**src/rtl/fetch_queue.sv**
```systemverilog
// Instruction fetch stage: PC, 1-cycle imem read, small queue towards decode.
// Define FETCH_PERF_EN to add the perf_fetched pop counter output.
module fetch_queue #(
    parameter int              PC_W     = 16,
    parameter int              INSTR_W  = 16,
    parameter int              QDEPTH   = 4,
    parameter logic [PC_W-1:0] RESET_PC = '0,
    parameter int              PC_INC   = 1
) (
    input  logic                     clk,
    input  logic                     rst,
    input  logic                     redirect,
    input  logic [PC_W-1:0]          redirect_pc,
    input  logic                     halt,
    input  logic [PC_W-1:0]          halt_pc,
    output logic                     imem_req,
    output logic [PC_W-1:0]          imem_addr,
    input  logic [INSTR_W-1:0]       imem_rdata,
    output logic                     out_valid,
    input  logic                     out_ready,
    output logic [INSTR_W-1:0]       out_instr,
    output logic [PC_W-1:0]          out_pc,
    output logic [PC_W-1:0]          out_pc_plus,
    output logic                     halted,
    output logic [$clog2(QDEPTH):0]  q_count
`ifdef FETCH_PERF_EN
    ,
    output logic [31:0]              perf_fetched
`endif
);
    localparam int              AW  = $clog2(QDEPTH);
    localparam int              CW  = AW + 1;
    localparam logic [PC_W-1:0] INC = PC_W'(PC_INC);

    typedef enum logic {
        RUN    = 1'b0,
        HALTED = 1'b1
    } state_e;

    state_e              state_q;
    logic [PC_W-1:0]     pc_q, pc_d;
    logic                infl_q;
    logic [PC_W-1:0]     infl_pc_q;
    logic [INSTR_W-1:0]  instr_mem_q [QDEPTH];
    logic [PC_W-1:0]     pc_mem_q [QDEPTH];
    logic [AW-1:0]       rd_q, rd_d, wr_q, wr_d;
    logic [CW-1:0]       cnt_q, cnt_d;
    logic [CW:0]         occ;
    logic                run, flush, pop, push;
    logic [PC_W-1:0]     head_pc;

    assign run       = (state_q == RUN);
    assign flush     = halt | redirect;
    assign out_valid = run & (cnt_q != '0);
    assign pop       = out_valid & out_ready & ~flush;
    assign push      = infl_q & ~flush;

    // Occupancy after this edge, counting the read already in flight.
    assign occ      = {1'b0, cnt_q} + (CW+1)'(infl_q) - (CW+1)'(pop);
    assign imem_req = rst & run & ~flush & (occ < (CW+1)'(QDEPTH));

    assign imem_addr   = pc_q;
    assign head_pc     = pc_mem_q[rd_q];
    assign out_instr   = out_valid ? instr_mem_q[rd_q] : '0;
    assign out_pc      = out_valid ? head_pc : '0;
    assign out_pc_plus = out_valid ? head_pc + INC : '0;
    assign halted      = (state_q == HALTED);
    assign q_count     = cnt_q;

    always_comb begin
        pc_d  = pc_q;
        cnt_d = cnt_q + CW'(push) - CW'(pop);
        rd_d  = rd_q + AW'(pop);
        wr_d  = wr_q + AW'(push);
        if (halt) begin
            pc_d = halt_pc;
        end else if (redirect) begin
            pc_d = redirect_pc;
        end else if (imem_req) begin
            pc_d = pc_q + INC;
        end
        if (flush) begin
            cnt_d = '0;
            rd_d  = '0;
            wr_d  = '0;
        end
    end

    always_ff @(posedge clk) begin
        if (!rst) begin
            state_q   <= RUN;
            pc_q      <= RESET_PC;
            infl_q    <= 1'b0;
            infl_pc_q <= '0;
            cnt_q     <= '0;
            rd_q      <= '0;
            wr_q      <= '0;
        end else begin
            if (halt) begin
                state_q <= HALTED;
            end else if (redirect) begin
                state_q <= RUN;
            end
            pc_q   <= pc_d;
            infl_q <= imem_req;
            if (imem_req) begin
                infl_pc_q <= pc_q;
            end
            cnt_q <= cnt_d;
            rd_q  <= rd_d;
            wr_q  <= wr_d;
        end
    end

    always_ff @(posedge clk) begin
        if (push) begin
            instr_mem_q[wr_q] <= imem_rdata;
            pc_mem_q[wr_q]    <= infl_pc_q;
        end
    end

`ifdef FETCH_PERF_EN
    logic [31:0] perf_q;

    always_ff @(posedge clk) begin
        if (!rst) begin
            perf_q <= '0;
        end else if (pop) begin
            perf_q <= perf_q + 32'd1;
        end
    end

    assign perf_fetched = perf_q;
`endif

endmodule

```
**config.mk**
```make
export PLATFORM = asap7
export DESIGN_NAME = fetch_queue
export DESIGN_NICKNAME = d
export VERILOG_FILES = /design/src/rtl/fetch_queue.sv
export SDC_FILE = /design/constraint.sdc
export NUM_CORES = 1
export LEC_CHECK = 0
export BUFFER_PORTS_ARGS = -buffer_cell BUFx3_ASAP7_75t_R
export CAP_MARGIN = 20
export CORE_MARGIN = 1
export CORE_UTILIZATION = 53
export CORNER = BC
export CTS_CLUSTER_SIZE = 8
export DETAILED_ROUTE_END_ITERATION = 10
export MAX_ROUTING_LAYER = M5
export PLACE_DENSITY = 0.87
export SETUP_SLACK_MARGIN = 40.0
export SLEW_MARGIN = 10
export SYNTH_ARGS = -nofsm -noshare
export SYNTH_HDL_FRONTEND = slang
export SYNTH_SLANG_ARGS = --single-unit
```
**constraint.sdc**
```tcl
# times in ps, capacitances in fF
create_clock -name clk -period 226 [get_ports clk]
set_input_delay 33.9 -clock clk [delete_from_list [all_inputs] [get_ports clk]]
set_output_delay 33.9 -clock clk [all_outputs]
set_load 2 [all_outputs]
```
**asap7_excerpts/config.mk**
```make
# Excerpt of asap7/config.mk
# The design's config.mk overrides what is set with ?=.
export DONT_USE_CELLS          = *x1p*_ASAP7* *xp*_ASAP7*
export DONT_USE_CELLS          += SDF* ICG*
export IO_PLACER_H             ?= M4
export IO_PLACER_V             ?= M5
export PLACE_DENSITY ?= 0.60
export MIN_ROUTING_LAYER       ?= M2
export MIN_CLK_ROUTING_LAYER   ?= M4
export MAX_ROUTING_LAYER       ?= M7
```
**asap7_excerpts/tech.lef**
```lef
# Excerpt of asap7/lef/asap7_tech_1x_201209.lef
LAYER M2
  TYPE ROUTING ;
  DIRECTION HORIZONTAL ;
  WIDTH 0.018 ;
  PITCH 0.045 0.036 ;
END M2
LAYER M3
  TYPE ROUTING ;
  DIRECTION VERTICAL ;
  PITCH 0.036 ;
  WIDTH 0.018 ;
END M3
LAYER M4
  TYPE ROUTING ;
  DIRECTION HORIZONTAL ;
  PITCH 0.048 ;
  WIDTH 0.024 ;
END M4
LAYER M5
  TYPE ROUTING ;
  DIRECTION VERTICAL ;
  PITCH 0.048 ;
  WIDTH 0.024 ;
END M5
LAYER M6
  TYPE ROUTING ;
  DIRECTION HORIZONTAL ;
  PITCH 0.064 ;
  WIDTH 0.032 ;
END M6
LAYER M7
  TYPE ROUTING ;
  DIRECTION VERTICAL ;
  PITCH 0.064 ;
  WIDTH 0.032 ;
  TYPE ROUTING ;
  DIRECTION VERTICAL ;
END M7
# Excerpt of asap7/lef/asap7sc7p5t_28_R_1x_220121a.lef
SITE asap7sc7p5t
  CLASS CORE ;
  SIZE 0.054 BY 0.270 ;
END asap7sc7p5t
```
**asap7_excerpts/setRC.tcl**
```tcl
# Excerpt of asap7/setRC.tcl
# kohm/um and fF/um, for estimates until the routed wires are extracted.
set_layer_rc -layer M2 -resistance 4.62311E-02 -capacitance 1.84542E-01
set_layer_rc -layer M3 -resistance 3.63251E-02 -capacitance 1.53955E-01
set_layer_rc -layer M4 -resistance 2.03083E-02 -capacitance 1.89434E-01
set_layer_rc -layer M5 -resistance 1.93005E-02 -capacitance 1.71593E-01
set_layer_rc -layer M6 -resistance 1.18619E-02 -capacitance 1.76146E-01
set_layer_rc -layer M7 -resistance 1.25311E-02 -capacitance 1.47030E-01
set_wire_rc -signal -resistance 3.23151E-02 -capacitance 1.73323E-01
set_wire_rc -clock -resistance 5.13971E-02 -capacitance 1.44549E-01
```
**asap7_excerpts/cells.lib**
```liberty
/* An excerpt, not the whole library; the values are those that the flow read. It holds, for a
   selection of cell families, the type with the most instances after synthesis. Some cells of the
   worst setup path after synthesis are included. Delay tables are given for some arcs of that path.
   Where several tables fit an arc's edges, the slowest sets its delay; tables that set no delay on
   this path are left out. Units and nominal conditions, the same in each file, are given once.
   Other cells, attributes and tables are omitted. */
/* asap7/lib/NLDM/asap7sc7p5t_AO_RVT_FF_nldm_211120.lib.gz */
library (asap7sc7p5t_AO_RVT_FF_nldm_211120) {
  delay_model : table_lookup;
  capacitive_load_unit (1,ff);
  leakage_power_unit : "1pW";
  time_unit : "1ps";
  voltage_unit : "1V";
  nom_temperature : 0;
  nom_voltage : 0.77;
  operating_conditions (PVT_0P77V_0C) {
    process : 1;
    temperature : 0;
    voltage : 0.77;
  }
  lu_table_template (delay_template_7x7_x1) {
    variable_1 : input_net_transition;
    variable_2 : total_output_net_capacitance;
  }
  cell (AO21x1_ASAP7_75t_R) {
    area : 0.08748;
    leakage_power () {
      value : 82.0151;
    }
    pin (Y) {
      direction : output;
      function : "(A1 * A2) + (B)";
    }
    pin (A1) {
      direction : input;
      capacitance : 0.620008;
    }
    pin (A2) {
      direction : input;
      capacitance : 0.634173;
    }
    pin (B) {
      direction : input;
      capacitance : 0.634463;
    }
  }
  cell (AO222x2_ASAP7_75t_R) {
    area : 0.17496;
    pin (Y) {
      direction : output;
      function : "(A1 * A2) + (B1 * B2) + (C1 * C2)";
      timing () {
        related_pin : "B2";
        timing_sense : positive_unate;
        timing_type : combinational;
        when : "(A1 * !A2 * B1 * C1 * !C2)";
        cell_fall (delay_template_7x7_x1) {
          index_1 ("5, 10, 20, 40, 80, 160, 320");
          index_2 ("1.44, 2.88, 5.76, 11.52, 23.04, 46.08, 92.16");
          values ( \
            "30.3932, 33.5369, 38.5124, 46.6651, 61.0573, 88.2756, 141.926", \
            "31.5812, 34.7253, 39.6946, 47.8769, 62.2802, 89.4923, 143.148", \
            "33.8546, 37.0012, 41.9945, 50.1642, 64.5905, 91.8134, 145.465", \
            "38.5705, 41.73, 46.6909, 54.8358, 69.2618, 96.4724, 150.13", \
            "46.1637, 49.4577, 54.4935, 62.8612, 77.3642, 104.451, 158.209", \
            "57.9745, 61.4119, 66.7804, 75.3418, 89.9993, 117.382, 171.136", \
            "76.2502, 80.0888, 85.8531, 94.7574, 109.615, 137.077, 190.912" \
          );
        }
      }
    }
    pin (A1) {
      direction : input;
      capacitance : 0.612009;
    }
    pin (A2) {
      direction : input;
      capacitance : 0.577875;
    }
    pin (B1) {
      direction : input;
      capacitance : 0.608173;
    }
    pin (B2) {
      direction : input;
      capacitance : 0.561761;
    }
    pin (C1) {
      direction : input;
      capacitance : 0.652363;
    }
    pin (C2) {
      direction : input;
      capacitance : 0.609353;
    }
  }
}
/* asap7/lib/NLDM/asap7sc7p5t_INVBUF_RVT_FF_nldm_220122.lib.gz */
library (asap7sc7p5t_INVBUF_RVT_FF_nldm_211120) {
  lu_table_template (delay_template_7x7_x1) {
    variable_1 : input_net_transition;
    variable_2 : total_output_net_capacitance;
  }
  cell (INVx1_ASAP7_75t_R) {
    area : 0.04374;
    pin (Y) {
      direction : output;
      function : "!A";
      timing () {
        related_pin : "A";
        timing_sense : negative_unate;
        timing_type : combinational;
        cell_fall (delay_template_7x7_x1) {
          index_1 ("5, 10, 20, 40, 80, 160, 320");
          index_2 ("0.72, 1.44, 2.88, 5.76, 11.52, 23.04, 46.08");
          values ( \
            "4.69356, 6.37879, 9.72935, 16.3992, 29.7051, 56.2699, 109.458", \
            "5.91043, 7.93671, 11.3697, 17.9746, 31.2557, 57.8164, 110.967", \
            "7.4414, 10.1602, 14.3589, 21.2492, 34.4354, 61.0358, 114.182", \
            "9.35102, 13.0167, 18.6943, 27.2499, 40.9069, 67.4718, 120.526", \
            "11.6061, 16.525, 24.021, 35.6269, 53.035, 80.1167, 133.667", \
            "14.0438, 20.6049, 30.6629, 45.8437, 69.4384, 104.651, 159.314", \
            "15.9662, 24.7547, 38.2493, 58.9832, 90.5531, 137.12, 207.424" \
          );
        }
      }
    }
    pin (A) {
      direction : input;
      capacitance : 0.683716;
    }
  }
}
/* asap7/lib/NLDM/asap7sc7p5t_OA_RVT_FF_nldm_211120.lib.gz */
library (asap7sc7p5t_OA_RVT_FF_nldm_211120) {
  cell (OA211x2_ASAP7_75t_R) {
    area : 0.11664;
    leakage_power () {
      value : 109.87;
    }
    pin (Y) {
      direction : output;
      function : "(A1 * B * C) + (A2 * B * C)";
    }
    pin (A1) {
      direction : input;
      capacitance : 0.541166;
    }
    pin (A2) {
      direction : input;
      capacitance : 0.570419;
    }
    pin (B) {
      direction : input;
      capacitance : 0.437017;
    }
    pin (C) {
      direction : input;
      capacitance : 0.447261;
    }
  }
}
/* asap7/lib/NLDM/asap7sc7p5t_SIMPLE_RVT_FF_nldm_211120.lib.gz */
library (asap7sc7p5t_SIMPLE_RVT_FF_nldm_250407) {
  lu_table_template (delay_template_7x7) {
    variable_1 : input_net_transition;
    variable_2 : total_output_net_capacitance;
  }
  cell (AND2x2_ASAP7_75t_R) {
    area : 0.08748;
    cell_leakage_power : 91.3895;
    leakage_power () {
      value : 91.3895;
    }
    pin (Y) {
      direction : output;
      function : "(A * B)";
    }
    pin (A) {
      direction : input;
      capacitance : 0.565527;
    }
    pin (B) {
      direction : input;
      capacitance : 0.577011;
    }
  }
  cell (NAND2x1_ASAP7_75t_R) {
    area : 0.08748;
    cell_leakage_power : 73.0228;
    leakage_power () {
      value : 73.0228;
    }
    pin (Y) {
      direction : output;
      function : "(!A) + (!B)";
    }
    pin (A) {
      direction : input;
      capacitance : 1.07898;
    }
    pin (B) {
      direction : input;
      capacitance : 1.08055;
    }
  }
  cell (OR3x1_ASAP7_75t_R) {
    area : 0.08748;
    pin (Y) {
      direction : output;
      function : "(A) + (B) + (C)";
      timing () {
        related_pin : "B";
        timing_sense : positive_unate;
        timing_type : combinational;
        cell_fall (delay_template_7x7) {
          index_1 ("5, 10, 20, 40, 80, 160, 320");
          index_2 ("0.72, 1.44, 2.88, 5.76, 11.52, 23.04, 46.08");
          values ( \
            "19.2169, 21.7814, 26.0397, 33.4254, 47.1044, 73.8192, 127.044", \
            "20.2748, 22.8326, 27.0857, 34.4821, 48.1633, 74.8882, 128.115", \
            "22.4748, 25.0305, 29.2927, 36.6892, 50.3726, 77.0935, 130.352", \
            "25.9875, 28.6273, 33.0291, 40.5594, 54.3197, 81.0686, 134.302", \
            "31.447, 34.216, 38.7115, 46.3394, 60.2711, 87.1582, 140.417", \
            "40.3625, 43.3191, 47.9924, 55.8124, 69.782, 96.7108, 150.181", \
            "54.7927, 58.0733, 63.2417, 71.4313, 85.6963, 112.686, 165.906" \
          );
        }
      }
    }
    pin (A) {
      direction : input;
      capacitance : 0.653695;
    }
    pin (B) {
      direction : input;
      capacitance : 0.613187;
    }
    pin (C) {
      direction : input;
      capacitance : 0.646268;
    }
  }
}
/* asap7/lib/NLDM/asap7sc7p5t_SEQ_RVT_FF_nldm_220123.lib */
library (asap7sc7p5t_SEQ_RVT_FF_nldm_220123) {
  cell (DFFHQNx1_ASAP7_75t_R) {
    area : 0.2916;
    leakage_power () {
      value : 150.698;
    }
    pin (QN) {
      direction : output;
      function : "IQN";
    }
    pin (CLK) {
      direction : input;
      capacitance : 0.52201;
    }
    pin (D) {
      direction : input;
      capacitance : 0.62135;
    }
    ff (IQN,IQNN) {
      clocked_on : "CLK";
      next_state : "!D";
    }
  }
}
```
After elaboration in Yosys (flattened, before gate mapping):

Memories as Yosys holds them, arrays and structs flattened. A register that Yosys moved wholly into a read port is not among the register bits.
Index checks and enable logic that the tools add are counted.

* bits in registers: 41
* bits in writable memories: 128
* input bits: 53
* output and inout bits: 70
* word-level logic and storage cells: 45
* memories kept: 2

Memories
* instr_mem_q: words 4, width 16, read ports 1, clocked after memory_dff 1, wr ports 1, line 44 `logic [INSTR_W-1:0] instr_mem_q [QDEPTH];`
* pc_mem_q: words 4, width 16, read ports 1, clocked after memory_dff 1, wr ports 1, line 45 `logic [PC_W-1:0] pc_mem_q [QDEPTH];`

* add/subtract/negate cells: 8
* $lt $le $gt $ge: 1
* multiplexer cells: 12
* bitwise gates (word level): 11
* reduce and logical (&&, ||, !) cells: 4

Operators by type and width (number)
* two-way mux 16 bit: 6
* adder 16 x 1 -> 16 bit, second input constant: 2
* AND 1 bit: 7
* nonzero test 3 bit: 2
* adder 2 x 1 -> 2 bit: 2
* adder 3 x 1 -> 4 bit: 1
* < comparator 4 x 3 -> 1 bit, second input constant: 1
* two-way mux 1 bit: 4
* two-way mux 2 bit: 2
* subtractor 4 x 1 -> 4 bit: 1
* adder 3 x 1 -> 3 bit: 1
* inverter 1 bit: 3
* subtractor 3 x 1 -> 3 bit: 1
* nonzero test 2 bit: 1
* OR reduction 2 bit: 1
* bitwise OR 1 bit: 1

Depth between registers and ports, before layout:

* depth in word-level cells: 10
* mapped depth: 9
* gate-level depth less buffers: 7

Worst setup path before layout:

No wires, ideal clock.

* path type: register to output
* from: register, netlist name rd_q[0]
* to: output port out_pc_plus[10]
* arrival time: 223.2 ps
* data required time: 192.1 ps
* slack: -31.1 ps
* stages on the path, launching flop included: 8
* path buffers: 1
* path through: DFFHQNx1 -> INVx1 -> BUFx4f -> AO211x2 -> AO222x2 -> OR4x1 -> OR3x1 -> AO21x2

RTL lines
* end: declaration: line 23 `output logic [PC_W-1:0] out_pc_plus,`

The excerpt's cells in the synthesized netlist:

Instances and area
* DFFHQNx1: number 169, area of all instances 49.280 um^2
* AND2x2: number 118, area of all instances 10.323 um^2
* NAND2x1: number 103, area of all instances 9.010 um^2
* AO21x1: number 94, area of all instances 8.223 um^2
* OA211x2: number 88, area of all instances 10.264 um^2
* INVx1: number 88, area of all instances 3.849 um^2
* OR3x1: number 16, area of all instances 1.400 um^2
* AO222x2: number 1, area of all instances 0.175 um^2
* other types (32): number 354, area of all instances 38.404 um^2
* all cells: number 1031, area of all instances 130.928 um^2

Cell delays on the worst setup path before layout:

No wires, ideal clock.

* path type: register to output
* clock arrival at the launching flip-flop: 0.0 ps

Arcs
* DFFHQNx1: arc CLK->QN, edges rise->rise, slew at the input 0.0 ps, fanout 5, load 2.73 fF, cell delay 40.4 ps, arrival at the output 40.4 ps
* INVx1: arc A->Y, edges rise->fall, slew at the input 25.0 ps, fanout 10, load 6.28 fF, cell delay 24.0 ps, arrival at the output 64.4 ps
* BUFx4f: arc A->Y, edges fall->fall, slew at the input 34.5 ps, fanout 10, load 7.28 fF, cell delay 24.2 ps, arrival at the output 88.5 ps
* AO211x2: arc C->Y, edges fall->fall, slew at the input 13.2 ps, fanout 4, load 2.91 fF, cell delay 20.8 ps, arrival at the output 109.4 ps
* AO222x2: arc B2->Y, edges fall->fall, slew at the input 11.5 ps, fanout 4, load 2.91 fF, cell delay 35.1 ps, arrival at the output 144.5 ps
* OR4x1: arc B->Y, edges fall->fall, slew at the input 15.2 ps, fanout 5, load 3.09 fF, cell delay 33.9 ps, arrival at the output 178.4 ps
* OR3x1: arc B->Y, edges fall->fall, slew at the input 21.7 ps, fanout 2, load 1.21 fF, cell delay 24.5 ps, arrival at the output 203.0 ps
* AO21x2: arc A1->Y, edges fall->fall, slew at the input 11.2 ps, fanout 1, load 2.00 fF, cell delay 20.2 ps, arrival at the output 223.2 ps

* arrival time: 223.2 ps
* data required time: 192.1 ps
* slack: -31.1 ps

==> flow_summary.ini <==
[hold_path]
hold_path_class = in2reg
hold_depth = 5
hold_start = halt_pc[4]
hold_end = imem_addr[4]$_SDFFE_PN0P_

[outcome]
violations = setup timing
status = complete, but fails checks

[routing]
postRouteAntennaNets = 0
totalWireLength_um = 3904
drc = 0
drt-wirelength-per-cell_um = 2.705
m3_length_um = 1989
vias = 11270
dr_wl_m4_um = 503
first_iter_violations = 246
first_pass_iters = 4
drt-m2-wl_um = 1274
via_per_inst = 7.812
maxUsedRoutingLayer = M5

[synth]
yosys_most_used_dff = DFFHQNx1
syn-num-nets = 1085
yosys_warnings = 1
syn_avg_cell_area_um2 = 0.1270
seq_area_frac_synth_pct = 37.64
synth_cells = 1031
synth_seq_cells = 169
synth.cell_area_um2 = 130.9
synth_cell_types = 40
async_flop_share_pct = 0

[sta]
rsz0062_at_grt = true
drv_slew = 0
finalCriticalPeriod_ps = 338.8
max_freq_mhz = 2952
fin_setup_tns_ps = -3190
skew_ps = 5.018
relSlewSlack_pct = 79.81
finalSetupViolCount = 50
setup_ws_ps = -112.8
fin_crit_sh_pct = 149.9
hold_violations = 0
worst_pin_slew_ps = 64.61

[floorplan]
dieArea_um2 = 313.9
die_height_um = 17.72
start_util_pct = 54.33
rows = 57
core_region_area_um2 = 241.0
die_x_um = 17.72
ioPinCount = 123

[setup_path]
slowest_stage = DFFHQNx2
cp-end-kind = primary output
criticalPathCategory = reg2out
path_buf_inv = 5
r2r_slack_ps = 10
r2r-end = q_count[2]$_SDFF_PP0_
critPathTopFamily = buffers and inverters
r2r_cells = 9
arrival_ps = 305
setup.worst_path.start_class = flop
cpPeakStageDelay_ps = 49
worstPathRequired_ps = 192
r2r-start = halted$_SDFFE_PN0P_
crit_fanout = 7
path_cells = BUFx3 > BUFx6f > BUFx12f > OA211x2 > OR2x2 > AND5x2 > BUFx6f > AO31x2 > OA211x2 > BUFx3

[power]
ir_worst_vdd_mv = 8.297
p_leak_nw = 147.9
powerDensity_nw_per_um2 = 19830

[cts]
clkSlewWorstSetupHoldPaths_ps = 15
cts_tree = built
clockBufferDepth = 2
clock-root-buffer = BUFx4
cts.htree.levels = 4
clock-sinks = 169
numCtsBuffers = 17
worstSkewPairLatency_ps = 65

[layout]
nets = 1370
layout_common_cells = BUFx3, DFFHQNx1, AO21x1, AND2x2, OA211x2
fillCellCount = 857
drive_gt1_share_pct = 57.86
antenna_cells = 0
final_common_cell = BUFx3
finalNonFillerCells = 1443
areaGrowthSynthToFinish_pct = 36.70

[place]
place_inst = 1293
dpl.hpwl_um = 1926
portBuffers = 122
place_congestion = 0.6315

[global_routing]
grt_max_degree = 33
grt_pass1_wl_um = 4886
grt.overflow.total = 0
grtUsageTotal_pct = 15.42
grt_pass1_vias = 9717

[job]
drv_cap = 0
-- synthesized netlist by cell type, types with 2 or more instances --
| master | n | area share [%] |
|---|---|---|
| AND2x2 | 118 | 7.9 |
| AND3x1 | 28 | 1.9 |
| AND4x1 | 4 | 0.31 |
| AO211x2 | 9 | 1.6 |
| AO21x1 | 94 | 6.3 |
| AO221x1 | 3 | 0.33 |
| AO31x2 | 6 | 1.1 |
| AOI211x1 | 10 | 1.3 |
| AOI21x1 | 50 | 4.5 |
| BUFx2 | 74 | 4.1 |
| BUFx3 | 5 | 0.33 |
| BUFx6f | 2 | 0.22 |
| DFFHQNx1 | 169 | 38 |
| INVx1 | 88 | 2.9 |
| NAND2x1 | 103 | 6.9 |
| NAND3x1 | 4 | 0.49 |
| NOR2x1 | 38 | 2.5 |
| OA211x2 | 88 | 7.8 |
| OA21x2 | 49 | 3.8 |
| OA222x2 | 4 | 0.53 |
| OAI21x1 | 11 | 0.98 |
| OR2x2 | 21 | 1.4 |
| OR3x1 | 16 | 1.1 |
| OR4x1 | 8 | 0.62 |
| OR5x1 | 3 | 0.27 |
| XNOR2x2 | 12 | 1.5 |
-- per-layer routing --
layer,GRT usage [%],up-vias
M1,-,4060
M2,27.60,6073
M3,24.48,1000
M4,2.818,140
M5,2.543,0
M6,-,0
M7,-,-
-- worst register-to-register path, delay by kind of cell, from the launching register on --
kind / cells / stage delay, ps
buf+inv: 2 / 24
simple gates: 3 / 56
xor+xnor: 3 / 73
fa+ha+maj: 1 / 17
flops: 1 / 40
-- cells by family (layout without fill, tap and decap cells) --
logic type	count (synthesis)	after routing	synth area share (%)
AOI/OAI and AO/OA	330	331	28.94
buffers and inverters	172	468	7.951
xor gates and xnor gates	12	12	1.470
DFF	169	169	37.64
adders and majority gates	1	1	0.1559
and+or+nand+nor	347	348	23.84
-- final cells by class --
cell class,instances,area [um^2],share of cell area (%)
clock buffer,30,7.275,4.065
clock inverter,2,0.1458,0.08146
inverter,89,4.170,2.330
multi-input combinational,692,77.07,43.06
sequential,169,49.32,27.56
tap,114,3.324,1.857
timing repair buffer,347,37.67,21.05
-- report_power, final --
group | internal [W] | switching, W | leakage, nW
Combinational | 0.000473 | 0.000329 | 115
Sequential | 0.00126 | 0.0000940 | 25.6
Clock | 0.000924 | 0.000472 | 7.22
Total | 0.00265 | 0.000894 | 148
-- per-stage QoR --
step                setup slack (ps)  util (%)  power (W)  hold WS, ps  instance area (um^2)
floorplan                     -23.53         -   0.001886        33.98                 132.6
global placement              -42.34     62.20   0.002039        35.11                 149.9
detailed placement            -45.30     62.20   0.002050        36.00                 149.9
CTS                           -105.4     69.44   0.003451        1.085                 167.4
global route                  -118.6     74.27   0.003597       -1.008                 179.0
finish                        -112.8     74.27   0.003549       0.6043                 179.0
-- registers in the layout, indices dropped and copies added, names as in the netlist --
signal and cells:
q_count 3, wr_q 2, pc_mem_q 64, imem_addr 16, infl_pc_q 16, rd_q 2, infl_q 1, halted 1
instr_mem_q 64
-- worst max path at each step --
stage               slack [ps]              end  depth (start not counted)                from
floorplan                  -24  out_pc_plus[10]                          8  rd_q[1]$_SDFF_PP0_
global placement           -42  out_pc_plus[10]                          8  rd_q[1]$_SDFF_PP0_
detailed placement         -45  out_pc_plus[10]                          8  rd_q[1]$_SDFF_PP0_
CTS                       -105  out_pc_plus[15]                         10  rd_q[1]$_SDFF_PP0_
global route              -119  out_pc_plus[13]                         10  rd_q[1]$_SDFF_PP0_
finish                    -113  out_pc_plus[13]                         10  rd_q[1]$_SDFF_PP0_
-- timing repair --
item                                   4_1_cts  5_1_grt
pin swaps                                   57       62
endpoints found under the hold margin       72        1
setup endpoints to repair                   82      184
resized for setup                           94      160
hold buffers                                37        1
setup buffers                               24       28
cloned                                      11       17
No activity file was read; power rests on OpenSTA's default activity.
